### config.mk
export PLATFORM = asap7
export DESIGN_NAME = car_sensor_conditioner
export DESIGN_NICKNAME = d
export VERILOG_FILES = /design/src/rtl/traffic_pkg.sv /design/src/rtl/sensor_debounce.sv /design/src/rtl/car_sensor_conditioner.sv
export SDC_FILE = /design/constraint.sdc
export NUM_CORES = 1
export LEC_CHECK = 0
export BUFFER_PORTS_ARGS = -buffer_cell BUFx2_ASAP7_75t_R
export CAP_MARGIN = 20
export CORE_ASPECT_RATIO = 1.75
export CORE_MARGIN = 1
export CORE_UTILIZATION = 25
export CORNER = BC
export DETAILED_ROUTE_END_ITERATION = 16
export PLACE_DENSITY = 0.48
export SETUP_SLACK_MARGIN = 20.0
export SYNTH_ARGS = -nofsm -noshare
export SYNTH_HDL_FRONTEND = slang
export SYNTH_SLANG_ARGS = --single-unit
### constraint.sdc
# times in ps, capacitances in fF
create_clock -name clk -period 150 [get_ports clk]
set_clock_uncertainty 5 [all_clocks]
set_input_delay 15 -clock clk [delete_from_list [all_inputs] [get_ports clk]]
set_output_delay 15 -clock clk [all_outputs]
set_load 0.5 [all_outputs]
### src/rtl/traffic_pkg.sv
// Shared definitions for the traffic controller: light codes and the
// debounce counter sizing used by the sensor front end.
package traffic_pkg;

  localparam logic [1:0] RED    = 2'b00;
  localparam logic [1:0] YELLOW = 2'b01;
  localparam logic [1:0] GREEN  = 2'b10;

  localparam int DEBOUNCE_DEFAULT = 4;

  // Counter must be able to hold values 0..DEBOUNCE.
  function automatic int db_cnt_width(input int debounce);
    return $clog2(debounce + 1);
  endfunction

  localparam int DB_CNT_W = $clog2(DEBOUNCE_DEFAULT + 1);

endpackage

### src/rtl/sensor_debounce.sv
// Two-flop synchronizer plus enable-gated debounce for one loop sensor;
// emits a pulse when the accepted level rises.
module sensor_debounce
  import traffic_pkg::*;
#(
  parameter int DEBOUNCE = 4
) (
  input  logic clk,
  input  logic reset,
  input  logic enable,
  input  logic sense,
  output logic rise
);

  localparam int CNT_W = db_cnt_width(DEBOUNCE);
  localparam logic [CNT_W-1:0] CNT_LAST = CNT_W'(DEBOUNCE - 1);

  logic             sync1_r;
  logic             sync2_r;
  logic [CNT_W-1:0] cnt_r;
  logic [CNT_W-1:0] cnt_nxt_s;
  logic             db_r;
  logic             db_nxt_s;
  logic             rise_r;
  logic             rise_nxt_s;

  // Synchronizer runs every cycle, independent of enable.
  always_ff @(posedge clk or posedge reset) begin
    if (reset) begin
      sync1_r <= 1'b0;
      sync2_r <= 1'b0;
    end else begin
      sync1_r <= sense;
      sync2_r <= sync1_r;
    end
  end

  // The level flips on the DEBOUNCE-th consecutive differing cycle. A rise
  // pulse is held while enable is low so the parent never misses it.
  always_comb begin
    cnt_nxt_s  = cnt_r;
    db_nxt_s   = db_r;
    rise_nxt_s = rise_r;
    if (enable) begin
      rise_nxt_s = 1'b0;
      if (sync2_r != db_r) begin
        if (cnt_r == CNT_LAST) begin
          db_nxt_s   = sync2_r;
          cnt_nxt_s  = '0;
          rise_nxt_s = sync2_r;
        end else begin
          cnt_nxt_s = cnt_r + CNT_W'(1);
        end
      end else begin
        cnt_nxt_s = '0;
      end
    end else begin
      cnt_nxt_s  = cnt_r;
      db_nxt_s   = db_r;
      rise_nxt_s = rise_r;
    end
  end

  // Debounce state registers.
  always_ff @(posedge clk or posedge reset) begin
    if (reset) begin
      cnt_r  <= '0;
      db_r   <= 1'b0;
      rise_r <= 1'b0;
    end else begin
      cnt_r  <= cnt_nxt_s;
      db_r   <= db_nxt_s;
      rise_r <= rise_nxt_s;
    end
  end

  assign rise = rise_r;

endmodule

### src/rtl/car_sensor_conditioner.sv
// Turns the road 2/4 loop sensors into latched vehicle requests and
// saturating arrival counts, both cleared when the side road is green.
module car_sensor_conditioner
  import traffic_pkg::*;
#(
  parameter int DEBOUNCE = 4,
  parameter int WAIT_W   = 4
) (
  input  logic              clk,
  input  logic              reset,
  input  logic              enable,
  input  logic              sense2,
  input  logic              sense4,
  input  logic [1:0]        l24,
  output logic              car2,
  output logic              car4,
  output logic [WAIT_W-1:0] wait2,
  output logic [WAIT_W-1:0] wait4
);

  localparam logic [WAIT_W-1:0] WAIT_MAX = {WAIT_W{1'b1}};

  logic              rise2_s;
  logic              rise4_s;
  logic              served_s;
  logic              arrive2_s;
  logic              arrive4_s;
  logic              car2_nxt_s;
  logic              car4_nxt_s;
  logic [WAIT_W-1:0] wait2_nxt_s;
  logic [WAIT_W-1:0] wait4_nxt_s;

  sensor_debounce #(.DEBOUNCE(DEBOUNCE)) u_db2 (
    .clk    (clk),
    .reset  (reset),
    .enable (enable),
    .sense  (sense2),
    .rise   (rise2_s)
  );

  sensor_debounce #(.DEBOUNCE(DEBOUNCE)) u_db4 (
    .clk    (clk),
    .reset  (reset),
    .enable (enable),
    .sense  (sense4),
    .rise   (rise4_s)
  );

  // Unused code 2'b11 is deliberately treated as not served.
  assign served_s  = (l24 == GREEN);
  assign arrive2_s = rise2_s & enable;
  assign arrive4_s = rise4_s & enable;

  // Green wins over a simultaneous arrival: the car proceeds on green.
  always_comb begin
    car2_nxt_s  = car2;
    car4_nxt_s  = car4;
    wait2_nxt_s = wait2;
    wait4_nxt_s = wait4;
    if (served_s) begin
      car2_nxt_s  = 1'b0;
      car4_nxt_s  = 1'b0;
      wait2_nxt_s = '0;
      wait4_nxt_s = '0;
    end else begin
      if (arrive2_s) begin
        car2_nxt_s = 1'b1;
        if (wait2 != WAIT_MAX) begin
          wait2_nxt_s = wait2 + WAIT_W'(1);
        end else begin
          wait2_nxt_s = wait2;
        end
      end else begin
        car2_nxt_s  = car2;
        wait2_nxt_s = wait2;
      end
      if (arrive4_s) begin
        car4_nxt_s = 1'b1;
        if (wait4 != WAIT_MAX) begin
          wait4_nxt_s = wait4 + WAIT_W'(1);
        end else begin
          wait4_nxt_s = wait4;
        end
      end else begin
        car4_nxt_s  = car4;
        wait4_nxt_s = wait4;
      end
    end
  end

  // Request latches and arrival counters.
  always_ff @(posedge clk or posedge reset) begin
    if (reset) begin
      car2  <= 1'b0;
      car4  <= 1'b0;
      wait2 <= '0;
      wait4 <= '0;
    end else begin
      car2  <= car2_nxt_s;
      car4  <= car4_nxt_s;
      wait2 <= wait2_nxt_s;
      wait4 <= wait4_nxt_s;
    end
  end

endmodule

==> results of run 1 <==
## metal layers
| layer | vias to the layer above | wire length, um | global-route usage (%) |
|---|---|---|---|
| M1 | 494 | - | - |
| M2 | 712 | 113 | 7.277 |
| M3 | 45 | 175 | 9.325 |
| M4 | 11 | 18 | 1.064 |
| M5 | 0 | 8 | 1.482 |
| M6 | 0 | 0 | 0 |
| M7 | - | 0 | 0 |
## critical path, cell delays in order, from the launching register on
cell,delay (ps)
DFFASRHQNx1,48
BUFx3,17
OR2x2,17
OR5x1,25
OA211x2,26
## layout make-up
type,count,area [um2]
fill,307,41.10
sequential,24,9.098
multi-input combinational,58,6.153
timing repair buffer,46,3.747
tap,78,2.274
inverter,25,1.181
tie,24,1.050
clock buffer,3,0.2187
## worst paths after layout
check                                     endpoint
min reg2reg                u_db2.sync2_r$_DFF_PP0_
min in group asynchronous   u_db2.db_r$_DFFE_PP0P_
max                           wait2[2]$_DFFE_PP0P_
max in group asynchronous     wait2[3]$_DFFE_PP0P_
min                        u_db4.sync1_r$_DFF_PP0_
max reg2reg                   wait2[2]$_DFFE_PP0P_
## stage by stage
step,utilization [%],power [W]
floorplan,-,0.0003623
detailed placement,32.66,0.0003833
global placement,32.66,0.0003813
finish,36.59,0.0005071
global route,36.59,0.0005299
CTS,35.76,0.0004998
## state kept, by name (all words and copies together) (netlist names)
signal         count
wait2              4
wait4              4
u_db2.cnt_r        3
u_db4.cnt_r        3
car2               1
car4               1
u_db2.db_r         1
u_db2.rise         1
u_db2.sync1_r      1
u_db2.sync2_r      1
u_db4.db_r         1
u_db4.rise         1
u_db4.sync1_r      1
u_db4.sync2_r      1
## power groups by stage
| stage | sequential (W) | combinational [W] | clock, W |
|---|---|---|---|
| 2_1_floorplan | 0.000249 | 0.000113 | 0 |
| 3_3_place_gp | 0.000253 | 0.000128 | 0 |
| 3_5_place_dp | 0.000254 | 0.000129 | 0 |
| 4_1_cts | 0.000246 | 0.000153 | 0.000101 |
| 5_1_grt | 0.000247 | 0.000174 | 0.000109 |
| 6_report | 0.000244 | 0.000165 | 0.0000978 |
## cell usage in the layout (no fill, tap or decap), drive strengths merged, types with 3 or more instances in the layout
master,n
AND4,8
AO21,6
AOI21,6
BUF,49
DFFASRHQN,24
INV,25
NAND2,3
NOR2,4
OA21,6
OA211,4
OR4,4
OR5,4
TIEHI,24
## kinds of logic after synthesis
family,share of synthesized area (%)
AND/OR/NAND/NOR,18.87
buffers and inverters,9.177
AO/OA/AOI/OAI,15.76
flip-flops,54.03
XOR/XNOR,1.905
other,0.2597
## timing repair
action / 4_1_cts / 5_1_grt
setup buffers: 11 / 6
resized for setup: 7 / 1
pin swaps: 8 / 3
endpoints found under the setup margin: 20 / 23
hold buffers: 10 / 0
hold endpoints to repair: 32 / 0
==> parameters.txt, run 1 <==
Parameter                              Value

STA
  Maximum clock frequency ... 7.259 GHz
  Worst-case hold slack ... just over 5 ps
  Final worst path period share ... around nine tenths
  Setup repair after global routing missed its margin ... yes
  Total Neg Setup Slack ... 0 ps
  Endpoints failing hold ... 0
  Worst Tran Pin Value ... ~37 ps
  # setup viols final ... 0
  Shortest period the worst path allows ... 137.8 ps
  Max-slew violation count ... 0
  Worst slew slack as a fraction of its limit ... 88.51%
  Minimum setup slack in the final design ... 12.24 ps

Global route
  Number of global-route vias before repair ... 1255
  Global-route wire length before repair ... 538 um
  All-Layer GR Usage ... between 3 and 4%
  Total gr overflow ... 0
  Largest net degree at the start of global routing ... 17

Final layout
  Share of final-layout standard cells stronger than drive strength 1 ... 38.89%
  Final cell count without fillers ... 258
  Design area ... 23.72 um2
  Number of nets in the finished design ... 189
  Area overhead of the layout relative to synthesis ... 40.87%
  Final antenna diode count ... 0

Hold path
  Worst hold stages ... 4
  Worst Hold Launch ... sense4
  Hold Path Class ... primary input to register

CTS
  CTS Root Cell ... BUFx2
  Clock insertion delay at the later pin of the skew report ... between 30 and 40 ps
  Number of sinks on the clock net ... 24
  CTS tree ... done
  Number of buffers created by CTS ... 3
  Number of H-tree branching levels ... 1
  Clock slew seen by the registers of the worst setup and hold paths ... 29 ps
  Number of buffers between clock root and the deepest sink ... 2

Floorplan
  Height of the die ... 12.86 um
  Die extent in x ... 8.204 um
  Placement Rows ... 39
  Die Outline Area ... 105.5 um2
  Area of the core ... 64.82 um2
  Number of primary I/O pins ... 17
  Effective utilization at floorplan ... roughly 26%

Route
  Post-detailed-routing wire length ... between 300 and 400 um
  Number of design rule violations left after detail routing ... 0
  Number of DRC markers in iteration 0 ... 3
  Via count normalized by instance count ... 4.891
  Count of antenna-violating nets left after detailed routing ... 0
  Total number of vias ... 1262
  Router iterations before antenna repair ... 2
  Average routed wire per standard cell ... 1.221 um

Synth
  Ys async rst share ... 100.0%
  Count of unique library cells instantiated by Yosys ... 24
  Average cell area after synthesis ... 0.1517 um2
  Count leader, synth ... DFFASRHQNx1
  Most used flip-flop cell after synthesis ... DFFASRHQNx1
  Largest area contributor in the netlist ... DFFASRHQNx1
  Leading cell types by count after synthesis ... 24 x DFFASRHQNx1, 22 x INVx1, 8 x AND4x1
  Number of warnings printed during yosys synthesis ... 1
  Top area cells in the synthesized netlist ... DFFASRHQNx1 54%, INVx1 5.7%, AND4x1 4.8%
  Top cell type's share of synthesized area ... 54.03%
  Register bit total from synthesis ... 24
  Summed instance area of the synthesized netlist ... 16.84 um2
  Synthesized instance count ... between 100 and 150
  Seq/Total Area, Yosys ... 54.03%

Worst setup path
  Worst path required time ... 180 ps
  Launch instance of the worst register-to-register path ... wait2[0]$_DFFE_PP0P_
  Depth of the worst register-to-register path ... 4
  Endpoint type of the worst setup path ... register
  Maximum fanout count along the critical path ... 2
  Classification of the worst setup path ... register to register
  First element of the critical path ... wait2[0]$_DFFE_PP0P_
  Crit path DAT ... ~170 ps
  Register-to-Register Setup Slack ... 12 ps
  Worst Setup Start Kind ... register

Placed design
  Post-placement worst setup slack ... 15.89 ps
  DP HPWL ... approximately 230 um
  # port buffers ... 16
  Area after DPL ... 21.17 um2
  RePlAce Congestion ... just under 0.5
  Inst Count DP ... about 230

Power and ir drop
  Switching fraction of total power ... 34.96%
  Proportion of power drawn by flip-flops and latches ... between 40% and 50%
  Portion of total power attributed to combinational logic ... 32.5%
  Leakage power ... 11.34 nW
  Clock network power share ... approximately a fifth
  Internal Dissipation ... 0.0003298 W
  Maximum ir drop on the vdd rail ... ~0.0038 V
  Net load switching power ... 0.0001773 W
  Power per cell area ... ~21000 nW/um2

Job
  Total of max-cap violations ... 0

Outcome
  Run status ... finished clean
(Power assumes the default switching activity.)
==> inputs of run 2 (changes only) <==
CTS_BUF_LIST = BUFx2_ASAP7_75t_R   (was default)
REMOVE_ABC_BUFFERS = 1   (was default)
==> run 2 against run 1 <==
Against the previous run: maximum frequency shrank 3.3%; largest power group unchanged; global-route usage shrank 0.14 points; hold slack lost 2.0 ps; critical endpoint is now wait2[2]; largest cell class unchanged; wire length grew 1.9%; core utilization grew 0.43 points; worst setup slack lost 4.7 ps; register-to-register slack gained 2 ps; die area is the same; first-iteration DRC count grew to 3.3 times the previous value.
==> parameters.txt, run 2 (synthesized netlist as in run 1, its figures left out) <==
Parameter                              Value

Final layout
  Number of nets in the finished design ... 190
  Largest registers ranked by flip-flop count ... wait2 x4, wait4 x4
  Most frequent standard cell in the layout excluding fill and tap cells ... BUFx3
  Final antenna diode count ... 0
  Top library cells by usage in the layout, fill and taps aside ... 30 x BUFx3, 24 x DFFASRHQNx1, 24 x TIEHIx1
  Area overhead of the layout relative to synthesis ... 42.51%
  Share of final-layout standard cells stronger than drive strength 1 ... 40.66%

Hold path
  Worst Hold Launch ... l24[0]
  Hold Path Class ... primary input to register

STA
  Shortest period the worst path allows ... 142.5 ps
  Setup repair after global routing missed its margin ... yes
  Endpoints failing hold ... 0
  Maximum clock frequency ... 7.019 GHz
  Final worst path period share ... approximately 95%
  Worst Tran Pin Value ... 79.58 ps
  Worst slew slack as a fraction of its limit ... 75.13%
  Max-slew violation count ... 0
  # setup viols final ... 0
  Total Neg Setup Slack ... 0 ps

Floorplan
  Placement Rows ... 39
  Die extent in x ... 8.204 um
  Number of primary I/O pins ... 17
  Area of the core ... 64.82 um2
  Effective utilization at floorplan ... approximately 26%
  Die Outline Area ... 105.5 um2
  Height of the die ... between 10 and 15 um

CTS
  Clock insertion delay at the later pin of the skew report ... 36 ps
  Clock slew seen by the registers of the worst setup and hold paths ... between 30 and 40 ps
  Number of buffers between clock root and the deepest sink ... 2
  Number of sinks on the clock net ... 24
  CTS tree ... done
  Number of buffers created by CTS ... 3
  CTS Root Cell ... BUFx2
  Number of H-tree branching levels ... 1

Outcome
  Run status ... finished clean

Power and ir drop
  Maximum ir drop on the vdd rail ... 0.004880 V
  Final Total Pwr ... 0.0005295 W
  Power per cell area ... 22060 nW/um2
  Leakage power ... 11.64 nW

Route
  Via count normalized by instance count ... 4.915
  Average routed wire per standard cell ... 1.235 um
  Post-detailed-routing wire length ... ~320 um
  Number of DRC markers in iteration 0 ... 10
  Router iterations before antenna repair ... 3
  Number of design rule violations left after detail routing ... 0
  Count of antenna-violating nets left after detailed routing ... 0
  Total number of vias ... 1278

Worst setup path
  Classification of the worst setup path ... register to primary output
  First element of the critical path ... wait2[2]$_DFFE_PP0P_
  Endpoint type of the worst setup path ... primary output
  Maximum fanout count along the critical path ... 5
  Worst Setup Start Kind ... register
  Worst path required time ... approximately 130 ps
  Launch instance of the worst register-to-register path ... wait4[0]$_DFFE_PP0P_
  Crit path DAT ... 122 ps

Global route
  Largest net degree at the start of global routing ... 15
  Total gr overflow ... 0
  All-Layer GR Usage ... 3.823%
  Number of global-route vias before repair ... ~1200
  Global-route wire length before repair ... 527 um

Job
  Total of max-cap violations ... 0

Placed design
  # port buffers ... 16
  DP HPWL ... 222.1 um
  RePlAce Congestion ... 0.5193
run 2: changes by cell type in the layout (fill, tap and decap cells not counted), sizes merged:
cell,before,now
BUF,49,50
INV,25,26
run 2: layout make-up:
class | instances | area (um2)
Clock buffer | 3 | 0.2187
Inverter | 25 | 1.210
Timing Repair Buffer | 47 | 3.937
Multi-Input combinational cell | 58 | 6.153
Fill cell | 296 | 40.82
Tap cell | 78 | 2.274
Sequential cell | 24 | 9.098
Clock inverter | 1 | 0.05832
Tie cell | 24 | 1.050
run 2: metrics by stage:
step                cell area [um2]  utilization (%)  setup WS [ps]  std cells  hold WS, ps
floorplan                     17.47                -          17.82        131      0.02820
global placement              21.14            32.61          16.42        227        11.07
detailed placement            21.14            32.61          14.85        227        11.15
CTS                           23.39            36.08          6.411        254        2.410
global route                  24.00            37.02          1.381        260        3.242
finish                        24.00            37.02          7.528        260        3.044
run 2: worst paths after layout:
path	end	slack (ps)	depth (start not counted)
min in group asynchronous	u_db4.sync1_r$_DFF_PP0_	9	4
hold reg to reg	u_db2.sync2_r$_DFF_PP0_	27	1
setup / recovery	wait2[2]	8	2
max in group asynchronous	u_db2.db_r$_DFFE_PP0P_	81	5
setup reg to reg	wait4[2]$_DFFE_PP0P_	14	3
hold / removal	wait2[3]$_DFFE_PP0P_	3	4
run 2: critical path, cell delays in order (launching register included):
cell and delay (ps):
DFFASRHQNx1 57, INVx1 14, BUFx3 14
run 2: timing repair:
action,CTS,global route
hold endpoints to repair,20,0
pin swaps,11,11
endpoints found under the setup margin,20,24
setup buffers,13,6
hold buffers,10,0
resized for setup,7,6
run 2: power by group:
group          total [W]  internal (W)  switching (W)
Sequential      0.000241      0.000210      0.0000310
Combinational   0.000184      0.000104      0.0000801
Clock           0.000105     0.0000298      0.0000750
Total           0.000530      0.000343       0.000186
run 2: metal layers:
metal / part of all wire, % / routed length, um / track usage, %
M7: 0 / 0 / 0
M6: 0 / 0 / 0
M4: 5.3 / 17 / 0.9456
M3: 55 / 177 / 8.703
M2: 37 / 120 / 7.593
M5: 1.9 / 6 / 1.242
==> inputs of run 3 (changes only) <==
clock period = 170 ps   (was 150 ps; I/O delays follow)
==> run 3 against run 2 <==
Against the previous run: flip-flop and latch count unchanged; design area decreased by 6.4%; wire length decreased by 0.62%; highest routed layer unchanged; die area unchanged; power decreased by 18%; clock-buffer cell count unchanged; non-clock buffer count decreased by 15; critical path type unchanged; sequential share of layout area increased by 2.6 points; cell count decreased by 5.8%.
==> parameters.txt, run 3 (synthesized netlist as in run 1, its figures left out) <==
Parameter                              Value

Outcome
  Run status ... finished clean

STA
  Total Neg Setup Slack ... 0 ps
  Minimum setup slack in the final design ... approximately 23 ps
  Final worst path period share ... 86.48%
  Worst slew slack as a fraction of its limit ... 76.52%
  Worst-case hold slack ... 5.228 ps
  Max-slew violation count ... 0
  Worst Tran Pin Value ... 75.15 ps
  Shortest period the worst path allows ... 147.0 ps
  Maximum clock frequency ... 6.802 GHz
  Setup repair after global routing missed its margin ... yes
  # setup viols final ... 0
  Endpoints failing hold ... 0

Worst setup path
  Launch instance of the worst register-to-register path ... wait2[0]$_DFFE_PP0P_
  Maximum fanout count along the critical path ... 4
  Critical Path Max Stage Delay ... 53 ps
  Capturing element of the worst setup path ... wait4[0]
  Depth of the worst register-to-register path ... 4
  Critical Path Stages ... 2
  Cell family with the largest share of critical-path delay ... flip-flops
  Cell type of the slowest stage on the worst timing path ... DFFASRHQNx1
  Register-to-Register Setup Slack ... ~27 ps
  Buf+Inv Stages, Crit Path ... 2
  Endpoint type of the worst setup path ... primary output
  First element of the critical path ... wait4[0]$_DFFE_PP0P_
  Worst path required time ... between 100 and 150 ps
  Crit path DAT ... 125 ps
  Worst Setup Start Kind ... register
  Ordered list of cells on the worst path ... INVx1, BUFx2
  Capturing point of the worst reg2reg path ... wait2[2]$_DFFE_PP0P_
  Classification of the worst setup path ... register to primary output

Final layout
  Most frequent standard cell in the layout excluding fill and tap cells ... BUFx2
  Final antenna diode count ... 0
  Area overhead of the layout relative to synthesis ... 33.33%
  Top library cells by usage in the layout, fill and taps aside ... 28 x BUFx2, 24 x DFFASRHQNx1, 24 x TIEHIx1
  Design area ... ~22 um2
  Share of final-layout standard cells stronger than drive strength 1 ... 33.53%
  Largest registers ranked by flip-flop count ... wait2 x4, wait4 x4
  Number of nets in the finished design ... about 180

Placed design
  Area after DPL ... 21.08 um2
  RePlAce Congestion ... 0.5186
  # port buffers ... 16
  Post-placement worst setup slack ... between 30 and 40 ps
  DP HPWL ... ~230 um

Global route
  Global-route wire length before repair ... 534 um
  Global routing usage on M2 ... about 7.4%
  All-Layer GR Usage ... just under 4%
  Global route hottest layer ... M3
  Total gr overflow ... 0
  Largest net degree at the start of global routing ... 15
  M4 track demand over resource in global routing ... 1.182%
  Number of global-route vias before repair ... 1212
  M3 track demand over resource in global routing ... 8.970%

Floorplan
  Number of primary I/O pins ... 17
  Area of the core ... about 65 um2
  Height of the die ... 12.86 um
  Effective utilization at floorplan ... 25.98%
  Placement Rows ... 39
  Die extent in x ... 8.204 um
  Die Outline Area ... 105.5 um2

Route
  Post-detailed-routing wire length ... 319 um
  Router iterations before antenna repair ... 2
  Count of antenna-violating nets left after detailed routing ... 0
  Total number of vias ... 1206
  Number of design rule violations left after detail routing ... 0
  Via count normalized by instance count ... approximately 4.9
  Number of DRC markers in iteration 0 ... 11
  Average routed wire per standard cell ... 1.302 um

Power and ir drop
  Maximum ir drop on the vdd rail ... 0.003286 V
  Power per cell area ... 19320 nW/um2
  Leakage power ... 9.590 nW

CTS
  CTS Root Cell ... BUFx2
  Clock slew seen by the registers of the worst setup and hold paths ... between 30 and 40 ps
  Number of buffers between clock root and the deepest sink ... 2
  Number of buffers created by CTS ... 3
  Clock insertion delay at the later pin of the skew report ... 37 ps
  Number of H-tree branching levels ... 1
  CTS tree ... done
  Number of sinks on the clock net ... 24

Job
  Total of max-cap violations ... 0

Hold path
  Hold Path Class ... primary input to register
  Worst Hold Launch ... l24[0]
run 3: worst min-delay path by stage:
stage | cells past startpoint | to
2_1_floorplan | 0 | u_db2.sync1_r$_DFF_PP0_
3_3_place_gp | 1 | u_db2.sync1_r$_DFF_PP0_
3_5_place_dp | 1 | u_db2.sync1_r$_DFF_PP0_
4_1_cts | 4 | u_db2.sync1_r$_DFF_PP0_
5_1_grt | 4 | u_db4.sync1_r$_DFF_PP0_
6_report | 4 | car4$_DFFE_PP0P_
run 3: worst reg2reg max path, stage delays in order, from the launching register on:
cell         delay, ps
DFFASRHQNx1         47
BUFx3               18
OR2x2               17
OR5x1               31
OA211x2             26
run 3: final cells by class:
class,count,area (um2)
clock buffer,3,0.2187
clock inverter,1,0.05832
fill,296,42.37
inverter,25,1.166
multi-input combinational,58,6.153
sequential,24,9.098
tap,78,2.274
tie,24,1.050
timing repair buffer,32,2.435
run 3: per-layer routing:
metal  wire length, um  vias up  share of wire [%]
M5                  10        0                3.1
M1                   -      467                  -
M2                 109      670                 34
M7                   0        -                  0
M3                 176       59                 55
M4                  23       10                7.2
M6                   0        0                  0
run 3: power by group:
part	leakage [nW]	internal (W)	switching, W
Clock	0.163	0.0000263	0.0000671
Combinational	6.85	0.0000650	0.0000577
Sequential	2.57	0.000185	0.0000326
Total	9.59	0.000276	0.000157
run 3: stage by stage:
step	power [W]	cells	util, %
CTS	0.0004344	241	34.08
global route	0.0004529	245	34.64
floorplan	0.0003143	131	-
detailed placement	0.0003373	227	32.52
finish	0.0004337	245	34.64
global placement	0.0003348	227	32.52
run 3: what timing repair did:
| action | in CTS | in global routing |
|---|---|---|
| hold endpoints to repair | 18 | 0 |
| hold buffers | 10 | 0 |
| resized for setup | 0 | 1 |
| setup endpoints to repair | 0 | 4 |
| setup buffers | 0 | 4 |
